File: src/rtl/interrupt_controller_pkg.sv
// interrupt_controller_pkg: shared state encoding, source IDs and trap vector constants
package interrupt_controller_pkg;
  typedef enum logic [1:0] {ST_IDLE, ST_REQ, ST_SERVICE} state_e;
  typedef enum logic [2:0] {SRC_NMI, SRC_IRQ0, SRC_IRQ1, SRC_IRQ2, SRC_IRQ3} src_e;
  localparam logic [8:0] VEC_NMI = 9'd480;
  localparam logic [8:0] VEC_BASE = 9'd448;
  localparam logic [8:0] VEC_STRIDE = 9'd8;
  function automatic logic [8:0] src_vector(input src_e s);
    return s == SRC_NMI ? VEC_NMI : VEC_BASE + VEC_STRIDE * (9'(s) - 9'd1);
  endfunction
endpackage

File: src/rtl/interrupt_controller_int_priority_encoder.sv
// int_priority_encoder: fixed-priority pick of NMI over irq[0..3], lowest index first
module int_priority_encoder
  import interrupt_controller_pkg::*;
(
  input  logic       nmi_pend,
  input  logic [3:0] req,
  output logic       valid,
  output logic [2:0] src
);
  always_comb begin
    valid = nmi_pend | (|req);
    src = nmi_pend ? SRC_NMI : req[0] ? SRC_IRQ0 : req[1] ? SRC_IRQ1 :
          req[2] ? SRC_IRQ2 : req[3] ? SRC_IRQ3 : SRC_NMI;
  end
endmodule

File: src/rtl/interrupt_controller.sv
// interrupt_controller: edge-latched NMI/irq requests arbitrated into an IDLE/REQ/SERVICE handshake with the CU
module interrupt_controller
  import interrupt_controller_pkg::*;
(
  input  logic       Clk,
  input  logic       reset,
  input  logic [3:0] irq,
  input  logic       nmi,
  input  logic       maskWe,
  input  logic [3:0] maskIn,
  input  logic       intEnable,
  input  logic       intAck,
  input  logic       intDone,
  output logic       hardwareInterrupt,
  output logic       maskableInterrupt,
  output logic [8:0] intVector,
  output logic [3:0] pending,
  output logic       inService
);
  state_e     state_q, state_d;
  logic [2:0] sel_q, sel_d;
  logic [3:0] pend_q, pend_d, mask_q, mask_d, irq_prev_q;
  logic       nmi_pend_q, nmi_pend_d, nmi_prev_q;
  logic       hw_q, hw_d, mi_q, mi_d, svc_q, svc_d;
  logic [8:0] vec_q, vec_d;
  logic [3:0] arb_req, irq_evt, irq_clr;
  logic [2:0] arb_src;
  logic       arb_valid, nmi_evt, nmi_clr, ack, grant;
  assign arb_req = pend_q & ~mask_q & {4{intEnable}};
  int_priority_encoder u_enc (
    .nmi_pend(nmi_pend_q),
    .req     (arb_req),
    .valid   (arb_valid),
    .src     (arb_src)
  );
  always_comb begin
    irq_evt = irq & ~irq_prev_q;
    nmi_evt = nmi & ~nmi_prev_q;
    ack = state_q == ST_REQ && intAck;
    grant = state_q == ST_IDLE && arb_valid;
    nmi_clr = ack && sel_q == SRC_NMI;
    irq_clr = ack && sel_q != SRC_NMI ? 4'b1 << (sel_q - 3'd1) : 4'b0;
    pend_d = (pend_q & ~irq_clr) | irq_evt;
    nmi_pend_d = (nmi_pend_q & ~nmi_clr) | nmi_evt;
    mask_d = maskWe ? maskIn : mask_q;
    state_d = grant ? ST_REQ : ack ? ST_SERVICE :
              state_q == ST_SERVICE && intDone ? ST_IDLE : state_q;
    sel_d = grant ? arb_src : sel_q;
    hw_d = state_d == ST_REQ && sel_d == SRC_NMI;
    mi_d = state_d == ST_REQ && sel_d != SRC_NMI;
    svc_d = state_d == ST_SERVICE;
    vec_d = state_d == ST_IDLE ? 9'd0 : src_vector(src_e'(sel_d));
  end
  always_ff @(posedge Clk) begin
    if (reset) begin
      state_q <= ST_IDLE;
      sel_q <= SRC_NMI;
      pend_q <= '0;
      nmi_pend_q <= 1'b0;
      mask_q <= 4'hF;
      irq_prev_q <= irq;
      nmi_prev_q <= nmi;
      hw_q <= 1'b0;
      mi_q <= 1'b0;
      svc_q <= 1'b0;
      vec_q <= '0;
    end else begin
      state_q <= state_d;
      sel_q <= sel_d;
      pend_q <= pend_d;
      nmi_pend_q <= nmi_pend_d;
      mask_q <= mask_d;
      irq_prev_q <= irq;
      nmi_prev_q <= nmi;
      hw_q <= hw_d;
      mi_q <= mi_d;
      svc_q <= svc_d;
      vec_q <= vec_d;
    end
  end
  assign hardwareInterrupt = hw_q;
  assign maskableInterrupt = mi_q;
  assign intVector = vec_q;
  assign pending = pend_q;
  assign inService = svc_q;
endmodule

File: config.mk
export PLATFORM = asap7
export DESIGN_NAME = interrupt_controller
export DESIGN_NICKNAME = d
export VERILOG_FILES = /design/src/rtl/interrupt_controller_pkg.sv /design/src/rtl/interrupt_controller_int_priority_encoder.sv /design/src/rtl/interrupt_controller.sv
export SDC_FILE = /design/constraint.sdc
export NUM_CORES = 1
export LEC_CHECK = 0
export BUFFER_PORTS_ARGS = -buffer_cell BUFx2_ASAP7_75t_R
export CORE_MARGIN = 1.2
export CORE_UTILIZATION = 30
export CORNER = BC
export CTS_BUF_LIST = BUFx16f_ASAP7_75t_R
export CTS_CLUSTER_DIAMETER = 8
export DETAILED_ROUTE_END_ITERATION = 10
export SYNTH_ARGS = -nofsm -noshare
export SYNTH_HDL_FRONTEND = slang
export SYNTH_SLANG_ARGS = --single-unit
File: constraint.sdc
# times in ps, capacitances in fF
create_clock -name Clk -period 210 [get_ports Clk]
set_input_delay 21 -clock Clk [delete_from_list [all_inputs] [get_ports Clk]]
set_output_delay 21 -clock Clk [all_outputs]
set_load 2 [all_outputs]
# --- Yosys cells after proc, flatten, opt, wreduce, memory -nomap -nowiden ---
# Cells that the tools add are included.
word_totals:
  reg_bits: 31
  output_inout_bits: 16
classes:
  n_addsub: 3
  eq_ne: 4
  shifts: 1
  mux: 11
  bitwise_logic: 14
  reduce_logical: 16
ops:
  columns: ["op", "count"]
  rows:
  - ["$mux W3", 6]
  - ["$and A4 B4 Y4", 4]
  - ["$not A4 Y4", 3]
  - ["$mux W9", 1]
  - ["$add A7 B7 Y8 const A", 1]
  - ["$logic_and A1 B1 Y1", 7]
  - ["$logic_not A3 Y1", 2]
  - ["$mux W2", 3]
  - ["$reduce_bool A3 Y1", 2]
  - ["$eq A2 B1 Y1 const B", 2]
  - ["$eq A2 B2 Y1 const B", 2]
  - ["$logic_not A2 Y1", 2]
  - ["$mux W4", 1]
  - ["$or A4 B4 Y4", 1]
  - ["$reduce_or A4 Y1", 1]
  - ["$shl A1 B3 Y4 const A", 1]
  - ["$sub A3 B1 Y4 const B", 1]
  - ["$reduce_or A3 Y1", 1]
  - ["$sub A3 B1 Y3 const B", 1]
  - ["$and A1 B1 Y1", 2]
  - ["$not A1 Y1", 2]
  - ["$or A1 B1 Y1", 2]
  - ["$reduce_or A2 Y1", 1]

# --- Logic depth before layout (Yosys ltp) ---
# Gate-level depths: netlist of the first run.
logic_depth:
  ltp_word: 12
  mapped_depth: 7
  ltp_nobuf: 6

# --- By module ---
# Synthesis of the first run repeated with hierarchy kept, for this count alone.
unflattened:
  hier_cells: 134
  area_unflattened_um2: 16.986
by_module_without_submodules:
  columns: ["module", "instances", "cells_each", "area_each_um2"]
  rows:
  - ["interrupt_controller", 1, 125, 16.213]
  - ["int_priority_encoder", 1, 9, 0.773]

# --- Worst setup path after synthesis of the first run ---
# Ideal clock, no wire load.
synth_path:
  kind: "reg2reg"
  from: "register state_q[1]"
  to: "register hw_q (netlist: hardwareInterrupt)"
  t_arrival_ps: 171.3
  path_slack_ps: 23.5
  path_stages_with_launch: 8
  path_buffers: 1
  period_less_slack_ps: 186.5
  path_cell_list: "DFFHQNx1 BUFx6f AND2x4 AND4x2 NOR2x1 OA21x2 NOR3x1 AND3x2"
synth_between:
  elab_chain_len: 7
synth_lines:
  columns: ["element", "line", "rtl"]
  rows:
  - ["start: declaration", "interrupt_controller.sv:20", "state_e state_q, state_d;"]
  - ["start signal: assignment", "interrupt_controller.sv:68", "state_q <= state_d;"]
  - ["$eq A2 B2 Y1", "interrupt_controller.sv:47", "state_q == ST_SERVICE && intDone ? ST_IDLE : state_q;"]
  - ["$logic_and A1 B1 Y1", "interrupt_controller.sv:47", null]
  - ["$mux W2", "interrupt_controller.sv:47", null]
  - ["$mux W2 (2 in series)", "interrupt_controller.sv:46", "state_d = grant ? ST_REQ : ack ? ST_SERVICE :"]
  - ["$eq A2 B1 Y1", "interrupt_controller.sv:49", "hw_d = state_d == ST_REQ && sel_d == SRC_NMI;"]
  - ["$logic_and A1 B1 Y1 *", "interrupt_controller.sv:49", null]
  - ["end signal: assignment", "interrupt_controller.sv:75", "hw_q <= hw_d;"]
  - ["end: declaration", "interrupt_controller.sv:24", "logic hw_q, hw_d, mi_q, mi_d, svc_q, svc_d;"]
# Every way passes the cells marked *; elsewhere a longest branch is shown, timed or not.
# A chain may end at the register's enable or synchronous reset.

# --- Worst setup path after layout of the first run ---
# Same ends and word-level chain as after synthesis.

==> impl_metrics.toml, run 1 <==
[outcome]
status = "finished, final reports clean"

[setup_path]
reg2reg_slack_ps = 34
cp_slowest_stage_delay_ps = 40
cp-end-kind = "register"
critPathTopFamily = "simple AND/OR/NAND/NOR gates"
crit_path_cell_trace = "AND2x4 > AND4x2 > NOR2x1 > OA21x2 > NOR3x1 > AND3x2"
required_ps = 231
worst-path-buf-inv = 0
cp_max_fo = 5
critPathLaunchType = "register"
cp.depth = 6
slowest_stage = "DFFHQNx1"
cp.arrival_ps = 198
reg2reg_to = "hardwareInterrupt"
r2r_start = "state_q[1]"
reg2reg_depth = 6
worstSetupPathType = "reg2reg"

[power_and_ir_drop]
p_switching_mw = 0.116
p_seq_share_pct = 42.5
p_clk_share_pct = 42.3
combPwrFrac_pct = 15.2
intPower_mw = 0.368
p_leak_nw = 13.6
p_per_area_nw_per_um2 = 21700
ir_worst_vdd_mv = 4.74
swShare_pct = 24.0

[timing]
fin_ws_ps = 33.5
hold_viol = 0
setup_viol = 0
setup_tns_ps = 0
worstMarginPinSlew_ps = 49.4
max_freq_ghz = 5.67
skew_ps = 1.72
fin_crit_ps = 176
fin_crit_sh_pct = 84.0
relSlewSlack_pct = 84.6
final_max_slew_viol_count = 0
hold_slack_ps = 3.53
rsz0062_at_grt = "false"

[clocking]
clkTransAtPathRegs_ps = 10
cts_buffers = 3
cts_root_buf = "BUFx16f"
htree_levels = 1
cts_buffer_depth = 2
cts_tree = "done"
postCtsSetupBuffers = 0
clock-sinks = 26
clkLatencyLatePin_ps = 30

[floorplanning]
dieArea_sq_um = 101
die_h_microns = 10.1
start_util_pct = 31.8
fp.dieW_microns = 10.1
ioPinCount = 31
rows = 27
core_sq_um = 55.5

[logic_synthesis]
yosys_warnings = 1
seq_area_frac_synth_pct = 43.0
synth_top_cell_area_share_pct = 43.0
ys_seq_elements = 26
synthTopCellsByCount = "DFFHQNx1, INVx1, NAND2x1, AO21x1, AND2x2"
synthDistinctLibCells = 27
synth_most_common_cell = "DFFHQNx1"
synth.avg_cell_area_sq_um = 0.132
synth_flop_cell = "DFFHQNx1"
yosysTopAreaCell = "DFFHQNx1"
synth.area.top_cells = "DFFHQNx1, NAND2x1, INVx1"
syn_inst = 134
async_flop_share_pct = 0
synth_area_sq_um = 17.6

[placed_design]
placed_cells = 212
io_buffers = 27
place_ws_ps = 30.0
hpwl_microns = 239
place_congestion = 0.497

[routing]
viasPerCell = 5.28
wl_m2_microns = 123
via_count = 1166
drtIter0Drc = 5
first_pass_iters = 2
routed_wl_microns = 291
ant_nets = 0
route.detailed.drc = 0
wl_m4_microns = 32
route.detailed.wl_per_inst_microns = 1.32
wl_m3_microns = 126

[worst_hold_path]
min_path_type = "in2reg"
min_delay_path_depth = 2
hold_start = "irq[2]"
hold_end = "irq_prev_q[2]"

[global_route]
first_global_vias = 1179
gr-total-overflow = 0
grt_max_degree = 16
grt_first_pass_wirelength_microns = 487
track_usage_pct = 3.69

[final_layout]
areaGrowthSynthToFinish_pct = 26.2
n_antenna_cell = 0
final_cells = 221
drive_gt1_share_pct = 41.9
fin_nets = 183

[flow_run]
cap_violations = 0
-- stage by stage --
stage | power (mW) | utilization [%] | cell area [sq um]
global placement | 0.282 | 37.6 | 20.9
global route | 0.495 | 40.1 | 22.3
floorplan | 0.265 | - | 17.7
finish | 0.484 | 40.1 | 22.3
CTS | 0.487 | 40.1 | 22.3
detailed placement | 0.283 | 37.6 | 20.9
-- per-layer routing --
metal | vias up | part of all wire (%) | track usage, %
M7 | - | 0 | 0
M6 | 0 | 0 | 0
M5 | 0 | 3.4 | 1.59
M4 | 12 | 11 | 2.18
M3 | 52 | 43 | 6.71
M2 | 610 | 42 | 7.66
M1 | 492 | - | -
-- placed cells by master, fill, tap and decap left out --
cell	count
AND2x2	9
NOR3x1	1
INVx1	21
NOR2x1	5
AO21x1	10
AO22x2	1
OA21x2	8
OAI21x1	1
BUFx16f	3
AOI22x1	1
OA211x2	1
OA31x2	1
AND3x2	1
NAND2x1	14
AO31x2	2
AND2x4	2
AOI21x1	6
TIELOx1	3
AOI211x1	2
AO211x2	2
AND3x1	5
BUFx2	32
BUFx3	2
OR2x2	4
OR3x1	1
INVx3	1
AND4x1	1
AND4x2	1
DFFHQNx1	26
-- worst reg2reg max path: stages (launching register included) --
cell,delay [ps]
DFFHQNx1,40
AND2x4,19
AND4x2,33
NOR2x1,13
OA21x2,25
NOR3x1,15
AND3x2,23
-- power groups by stage --
| stage | clock [mW] | sequential, mW | combinational [mW] |
|---|---|---|---|
| CTS | 0.207 | 0.206 | 0.0743 |
| global route | 0.212 | 0.206 | 0.0776 |
| detailed placement | 0 | 0.211 | 0.0721 |
| finish | 0.205 | 0.206 | 0.0736 |
| floorplan | 0 | 0.211 | 0.0547 |
| global placement | 0 | 0.211 | 0.0711 |
-- kinds of logic after synthesis --
family	share of synthesized area, %
compound gates	25.0
buf+inv	8.51
flops	43.0
other cells	0.248
simple gates	23.2
-- worst max path at each step --
stage | end | from
floorplan | hardwareInterrupt | state_q[1]
global placement | hardwareInterrupt | state_q[1]
detailed placement | hardwareInterrupt | state_q[1]
CTS | hardwareInterrupt | state_q[1]
global route | hardwareInterrupt | state_q[1]
finish | hardwareInterrupt | state_q[1]
-- what timing repair did --
item                                   CTS  global route
resized for setup                        0             0
endpoints found under the hold margin    5             0
hold buffers                             5             0
-- flip-flops by register name, indices dropped and copies added, names as in the netlist --
name and count:
pending 4, maskableInterrupt 1, nmi_pend_q 1, mask_q 4, irq_prev_q 4, inService 1, nmi_prev_q 1, intVector 4
hardwareInterrupt 1, state_q 2, sel_q 3
-- layout make-up --
type	count	area [sq um]
well taps	54	1.57
tie cells	3	0.131
clock buffers	3	0.962
fillers	273	33.2
flip-flops and latches	26	7.58
repair buffers	34	2.51
multi-input cells	79	8.51
inverters	21	0.919
clock inverters	1	0.0729
No activity file was read; power rests on OpenSTA's default activity.
==> run 2, diff against run 1 <==
- clock period: 210 -> 160 ps (I/O delays scaled with it)
==> run 2 against run 1 <==
  * The run now ends with negative hold slack, negative setup slack unresolved
  * Non-clock buffer count increased by 27
  * Total power is 36% higher
  * Worst hold slack lost 4.3 ps
  * Worst setup slack worse by 45 ps
  * Die area is the same
  * Register-to-register slack got worse by 45 ps
  * Largest power group unchanged
  * Clock skew up 0.16 ps
  * Utilization up 4.4 points
==> impl_metrics.toml, run 2 (synthesis gave the netlist of run 1 again) <==
[routing]
route.detailed.drc = 0
ant_nets = 0
routed_wl_microns = 307
first_pass_iters = 2
via_count = 1230
viasPerCell = 4.96
drtIter0Drc = 3
route.detailed.wl_per_inst_microns = 1.24

[timing]
hold_viol = 1
fin_ws_ps = -11.1
relSlewSlack_pct = 85.8
worstMarginPinSlew_ps = 45.5
setup_viol = 5
final_max_slew_viol_count = 0
max_freq_ghz = 5.84
fin_crit_ps = 171
hold_slack_ps = -0.765
skew_ps = 1.88
rsz0062_at_grt = "true"
fin_crit_sh_pct = 107

[clocking]
cts_tree = "done"
clkTransAtPathRegs_ps = 10
clkLatencyLatePin_ps = 30
cts_buffers = 3
cts_root_buf = "BUFx16f"
clock-sinks = 26
cts_buffer_depth = 2
htree_levels = 1

[placed_design]
io_buffers = 27
postPlaceCellArea_sq_um = 22.8
place_congestion = 0.499
place_ws_ps = -15.2
hpwl_microns = 251

[setup_path]
cp.arrival_ps = 190
cp-startpoint = "state_q[0]"
cp_max_fo = 5
worstSetupPathType = "reg2reg"
critPathTopFamily = "simple AND/OR/NAND/NOR gates"
worst-path-buf-inv = 2
slowest_stage = "DFFHQNx1"
critPathLaunchType = "register"
cp_slowest_stage_delay_ps = 40
cp-end-kind = "register"
crit_path_cell_trace = "AND2x4 > AND4x2 > INVx2 > AOI22x1 > NOR3x1 > BUFx3 > AOI211x1"
r2r_start = "state_q[0]"
required_ps = 179

[final_layout]
fin_util_pct = 44.5
areaGrowthSynthToFinish_pct = 40.1
multi_input_area_sq_um = 8.65
layout_commonest_cell = "BUFx2"
fillCellCount = 253
fin_nets = 210
final_area_sq_um = 24.7
n_antenna_cell = 0
drive_gt1_share_pct = 52.1
final_cell_mix = "BUFx2, DFFHQNx1, BUFx3, INVx1, NAND2x1"
seq_area_sq_um = 7.58

[floorplanning]
ioPinCount = 31
start_util_pct = 31.8
die_h_microns = 10.1
core_sq_um = 55.5
fp.dieW_microns = 10.1
dieArea_sq_um = 101
rows = 27

[power_and_ir_drop]
p_leak_nw = 16.2
power.total_mw = 0.657
ir_worst_vdd_mv = 12.8
p_per_area_nw_per_um2 = 26600

[global_route]
first_global_vias = 1197
grt_util_m2_pct = 7.96
gr-total-overflow = 0
m4_usage_pct = 2.30
grt_max_degree = 16
track_usage_pct = 3.81
grt_first_pass_wirelength_microns = 502
grt-busiest-layer = "M2"
grt_use_m3_pct = 7.51

[worst_hold_path]
min_path_type = "in2reg"
hold_start = "reset"

[outcome]
violations = "negative hold slack, negative setup slack"
status = "finished with violations"

[flow_run]
cap_violations = 0
[run 2: changes by cell type in the layout (fill, tap and decap cells not counted), sizes merged]
cell,delta
BUF,+27
[run 2: what timing repair did]
action | CTS | global route
endpoints found under the hold margin | 5 | 1
endpoints found under the setup margin | 6 | 7
pin swaps | 6 | 3
setup buffers | 0 | 0
hold buffers | 9 | 1
resized for setup | 2 | 3
[run 2: worst register-to-register path: cells and delay by family, from the launching register on]
kind | cells | stage delay (ps)
buffers and inverters | 2 | 25
flip-flops | 1 | 40
AO/OA/AOI/OAI | 2 | 29
AND/OR/NAND/NOR | 3 | 68
[run 2: routing by layer]
metal / wire (microns) / vias to the layer above
M1: - / 546
M2: 127 / 630
M3: 139 / 46
M4: 31 / 8
M5: 8 / 0
M6: 0 / 0
M7: 0 / -
[run 2: through the flow]
| stage | hold WS (ps) | setup TNS [ps] | cells |
|---|---|---|---|
| after CTS | 0.000826 | -47.0 | 247 |
| after global placement | 18.9 | -50.2 | 234 |
| after floorplan | 6.80 | -95.4 | 136 |
| after detailed placement | 19.1 | -64.9 | 234 |
| after global routing | 1.97 | -75.8 | 248 |
| final | -0.765 | -41.0 | 248 |
[run 2: final cells by class]
type | instances | area share [%]
Multi-Input combinational cell | 79 | 35.0
Sequential cell | 26 | 30.7
Clock inverter | 1 | 0.295
Clock buffer | 3 | 3.89
Inverter | 21 | 3.83
Timing Repair Buffer | 61 | 19.4
Tie cell | 3 | 0.531
Tap cell | 54 | 6.37
[run 2: power by group]
part | internal, mW | leakage [nW] | total (mW) | switching [mW]
logic | 0.0666 | 11.1 | 0.123 | 0.0564
registers | 0.261 | 4.06 | 0.268 | 0.00726
clock network | 0.175 | 1.03 | 0.266 | 0.0911
total | 0.503 | 16.2 | 0.657 | 0.155
[run 2: final timing paths]
check | endpoint | slack [ps] | depth (start not counted)
max | maskableInterrupt | -11 | 7
min | maskableInterrupt | -0.8 | 2
max reg2reg | maskableInterrupt | -11 | 7
min reg2reg | pending[0] | 38 | 2
==> run 3, diff against run 2 <==
- ABC_AREA: not set -> 1
==> run 3 against run 2 <==
  * The flow still finishes with violations (negative hold slack, negative setup slack)
  * Sequential share of layout area down 0.14 points
  * Sequential cell count unchanged
  * Die area down 0.87%
  * Highest routed layer unchanged
  * Largest cell class unchanged
  * Critical path type unchanged
==> impl_metrics.toml, run 3 <==
[outcome]
status = "finished with violations"
violations = "negative hold slack, negative setup slack"

[global_route]
grt_util_m2_pct = 7.89
grt_use_m3_pct = 7.08
first_global_vias = 1188
track_usage_pct = 3.76
grt-busiest-layer = "M2"
m4_usage_pct = 1.95
gr-total-overflow = 0
grt_first_pass_wirelength_microns = 486
grt_max_degree = 16

[final_layout]
final_cells = 249
final_area_sq_um = 24.8
drive_gt1_share_pct = 44.6
fin_nets = 211
areaGrowthSynthToFinish_pct = 42.4
fin_util_pct = 45.1
fillCellCount = 273
layout_commonest_cell = "BUFx2"
final_cell_mix = "BUFx2, DFFHQNx1, BUFx3, INVx1, NOR2x1"
n_antenna_cell = 0

[setup_path]
reg2reg_to = "intVector[3]"
cp_slowest_stage_delay_ps = 44
crit_path_cell_trace = "NAND2x2 > OAI21x1 > INVx2 > AOI21x1 > BUFx3 > NOR3x2 > AOI21x1 > OAI21x1 > NOR2x1"
cp-end-kind = "register"
r2r_start = "mask_q[0]"
cp_max_fo = 4
cp-startpoint = "mask_q[0]"
critPathTopFamily = "compound AO/OA/AOI/OAI gates"
reg2reg_slack_ps = -13
required_ps = 180
critPathLaunchType = "register"
worstSetupPathType = "reg2reg"
reg2reg_depth = 9
slowest_stage = "DFFHQNx1"
worst-path-buf-inv = 2
cp.arrival_ps = 193

[logic_synthesis]
synth.avg_cell_area_sq_um = 0.127
synthTopCellsByCount = "DFFHQNx1, INVx1, NOR2x1, AOI21x1, NAND2x1"
async_flop_share_pct = 0
synth_top_cell_area_share_pct = 43.5
synthDistinctLibCells = 21
synth_flop_cell = "DFFHQNx1"
synth_area_sq_um = 17.4
ys_seq_elements = 26
synth.area.top_cells = "DFFHQNx1, AOI21x1, NOR2x1"
yosysTopAreaCell = "DFFHQNx1"
syn_inst = 137
synth_most_common_cell = "DFFHQNx1"
seq_area_frac_synth_pct = 43.5
yosys_warnings = 1

[floorplanning]
fp.dieW_microns = 10.0
ioPinCount = 31
dieArea_sq_um = 100
rows = 27
start_util_pct = 31.6
die_h_microns = 10.0
core_sq_um = 55.1

[clocking]
cts_root_buf = "BUFx16f"
clkTransAtPathRegs_ps = 10
cts_buffers = 3
htree_levels = 1
clkLatencyLatePin_ps = 29
cts_buffer_depth = 2
clock-sinks = 26
cts_tree = "done"

[power_and_ir_drop]
p_per_area_nw_per_um2 = 28600
p_leak_nw = 15.1
ir_worst_vdd_mv = 10.2
power.total_mw = 0.711

[timing]
setup_viol = 7
hold_viol = 1
rsz0062_at_grt = "true"
max_freq_ghz = 5.78
fin_ws_ps = -13.1
fin_crit_ps = 173
final_max_slew_viol_count = 0
skew_ps = 1.67
worstMarginPinSlew_ps = 70.0
hold_slack_ps = -0.159
fin_crit_sh_pct = 108
setup_tns_ps = -61.5
relSlewSlack_pct = 78.1

[routing]
ant_nets = 0
viasPerCell = 4.59
via_count = 1142
route.detailed.drc = 0
first_pass_iters = 2
drtIter0Drc = 6
routed_wl_microns = 282
route.detailed.wl_per_inst_microns = 1.13

[placed_design]
placed_cells = 234
place_ws_ps = -22.8
hpwl_microns = 234
postPlaceCellArea_sq_um = 22.5
place_congestion = 0.506
io_buffers = 27

[worst_hold_path]
min_delay_path_depth = 2
hold_start = "nmi"
min_path_type = "in2reg"
hold_end = "nmi_prev_q"

[flow_run]
cap_violations = 0
==> run 3: changes by cell type in the layout (fill, tap and decap cells not counted), moves of 6 or more <==
cell / before / now
AND2x2: 9 / 1
AOI21x1: 6 / 13
INVx2: 2 / 8
NAND2x2: 0 / 6
NOR2x1: 5 / 15
OA21x2: 8 / 2
OAI21x1: 1 / 10
==> run 3: worst reg2reg max path, stage by stage (launching register included) <==
cell      delay [ps]
DFFHQNx1          44
NAND2x2            9
OAI21x1           13
INVx2              8
AOI21x1           16
BUFx3             19
NOR3x2            11
AOI21x1           17
OAI21x1           17
NOR2x1            10
==> run 3: area by class of cell <==
class / count / area (sq um) / area share (%)
clock buffer: 3 / 0.962 / 3.88
clock inverter: 1 / 0.0583 / 0.235
inverter: 28 / 1.33 / 5.34
multi-input combinational: 74 / 8.47 / 34.1
sequential: 26 / 7.58 / 30.5
tap: 54 / 1.57 / 6.34
tie: 3 / 0.131 / 0.528
timing repair buffer: 60 / 4.72 / 19.0
==> run 3: what timing repair did <==
item	CTS	global route
hold buffers	8	1
setup buffers	2	1
resized for setup	3	3
endpoints found under the hold margin	5	1
setup endpoints to repair	7	9
pin swaps	13	7
==> run 3: worst max path at each step <==
stage / end / depth (start not counted)
final: intVector[3] / 9
after global routing: intVector[3] / 9
after CTS: maskableInterrupt / 9
after detailed placement: maskableInterrupt / 9
after global placement: maskableInterrupt / 9
after floorplan: maskableInterrupt / 9
==> run 3: kinds of logic after synthesis <==
kind of cell	synth area share (%)
compound gates	20.4
flops	43.5
other cells	0.251
buf+inv	10.9
xor+xnor	1.00
simple gates	24.0
==> run 3: power by group <==
part | leakage, nW | switching [mW] | internal, mW
clock network | 1.01 | 0.0903 | 0.174
logic | 10.0 | 0.0905 | 0.0760
registers | 4.07 | 0.0109 | 0.269
total | 15.1 | 0.192 | 0.519
==> run 3: metal layers <==
layer | wire [microns] | vias up
M4 | 25 | 10
M6 | 0 | 0
M3 | 127 | 38
M7 | 0 | -
M2 | 118 | 571
M1 | - | 523
M5 | 11 | 0
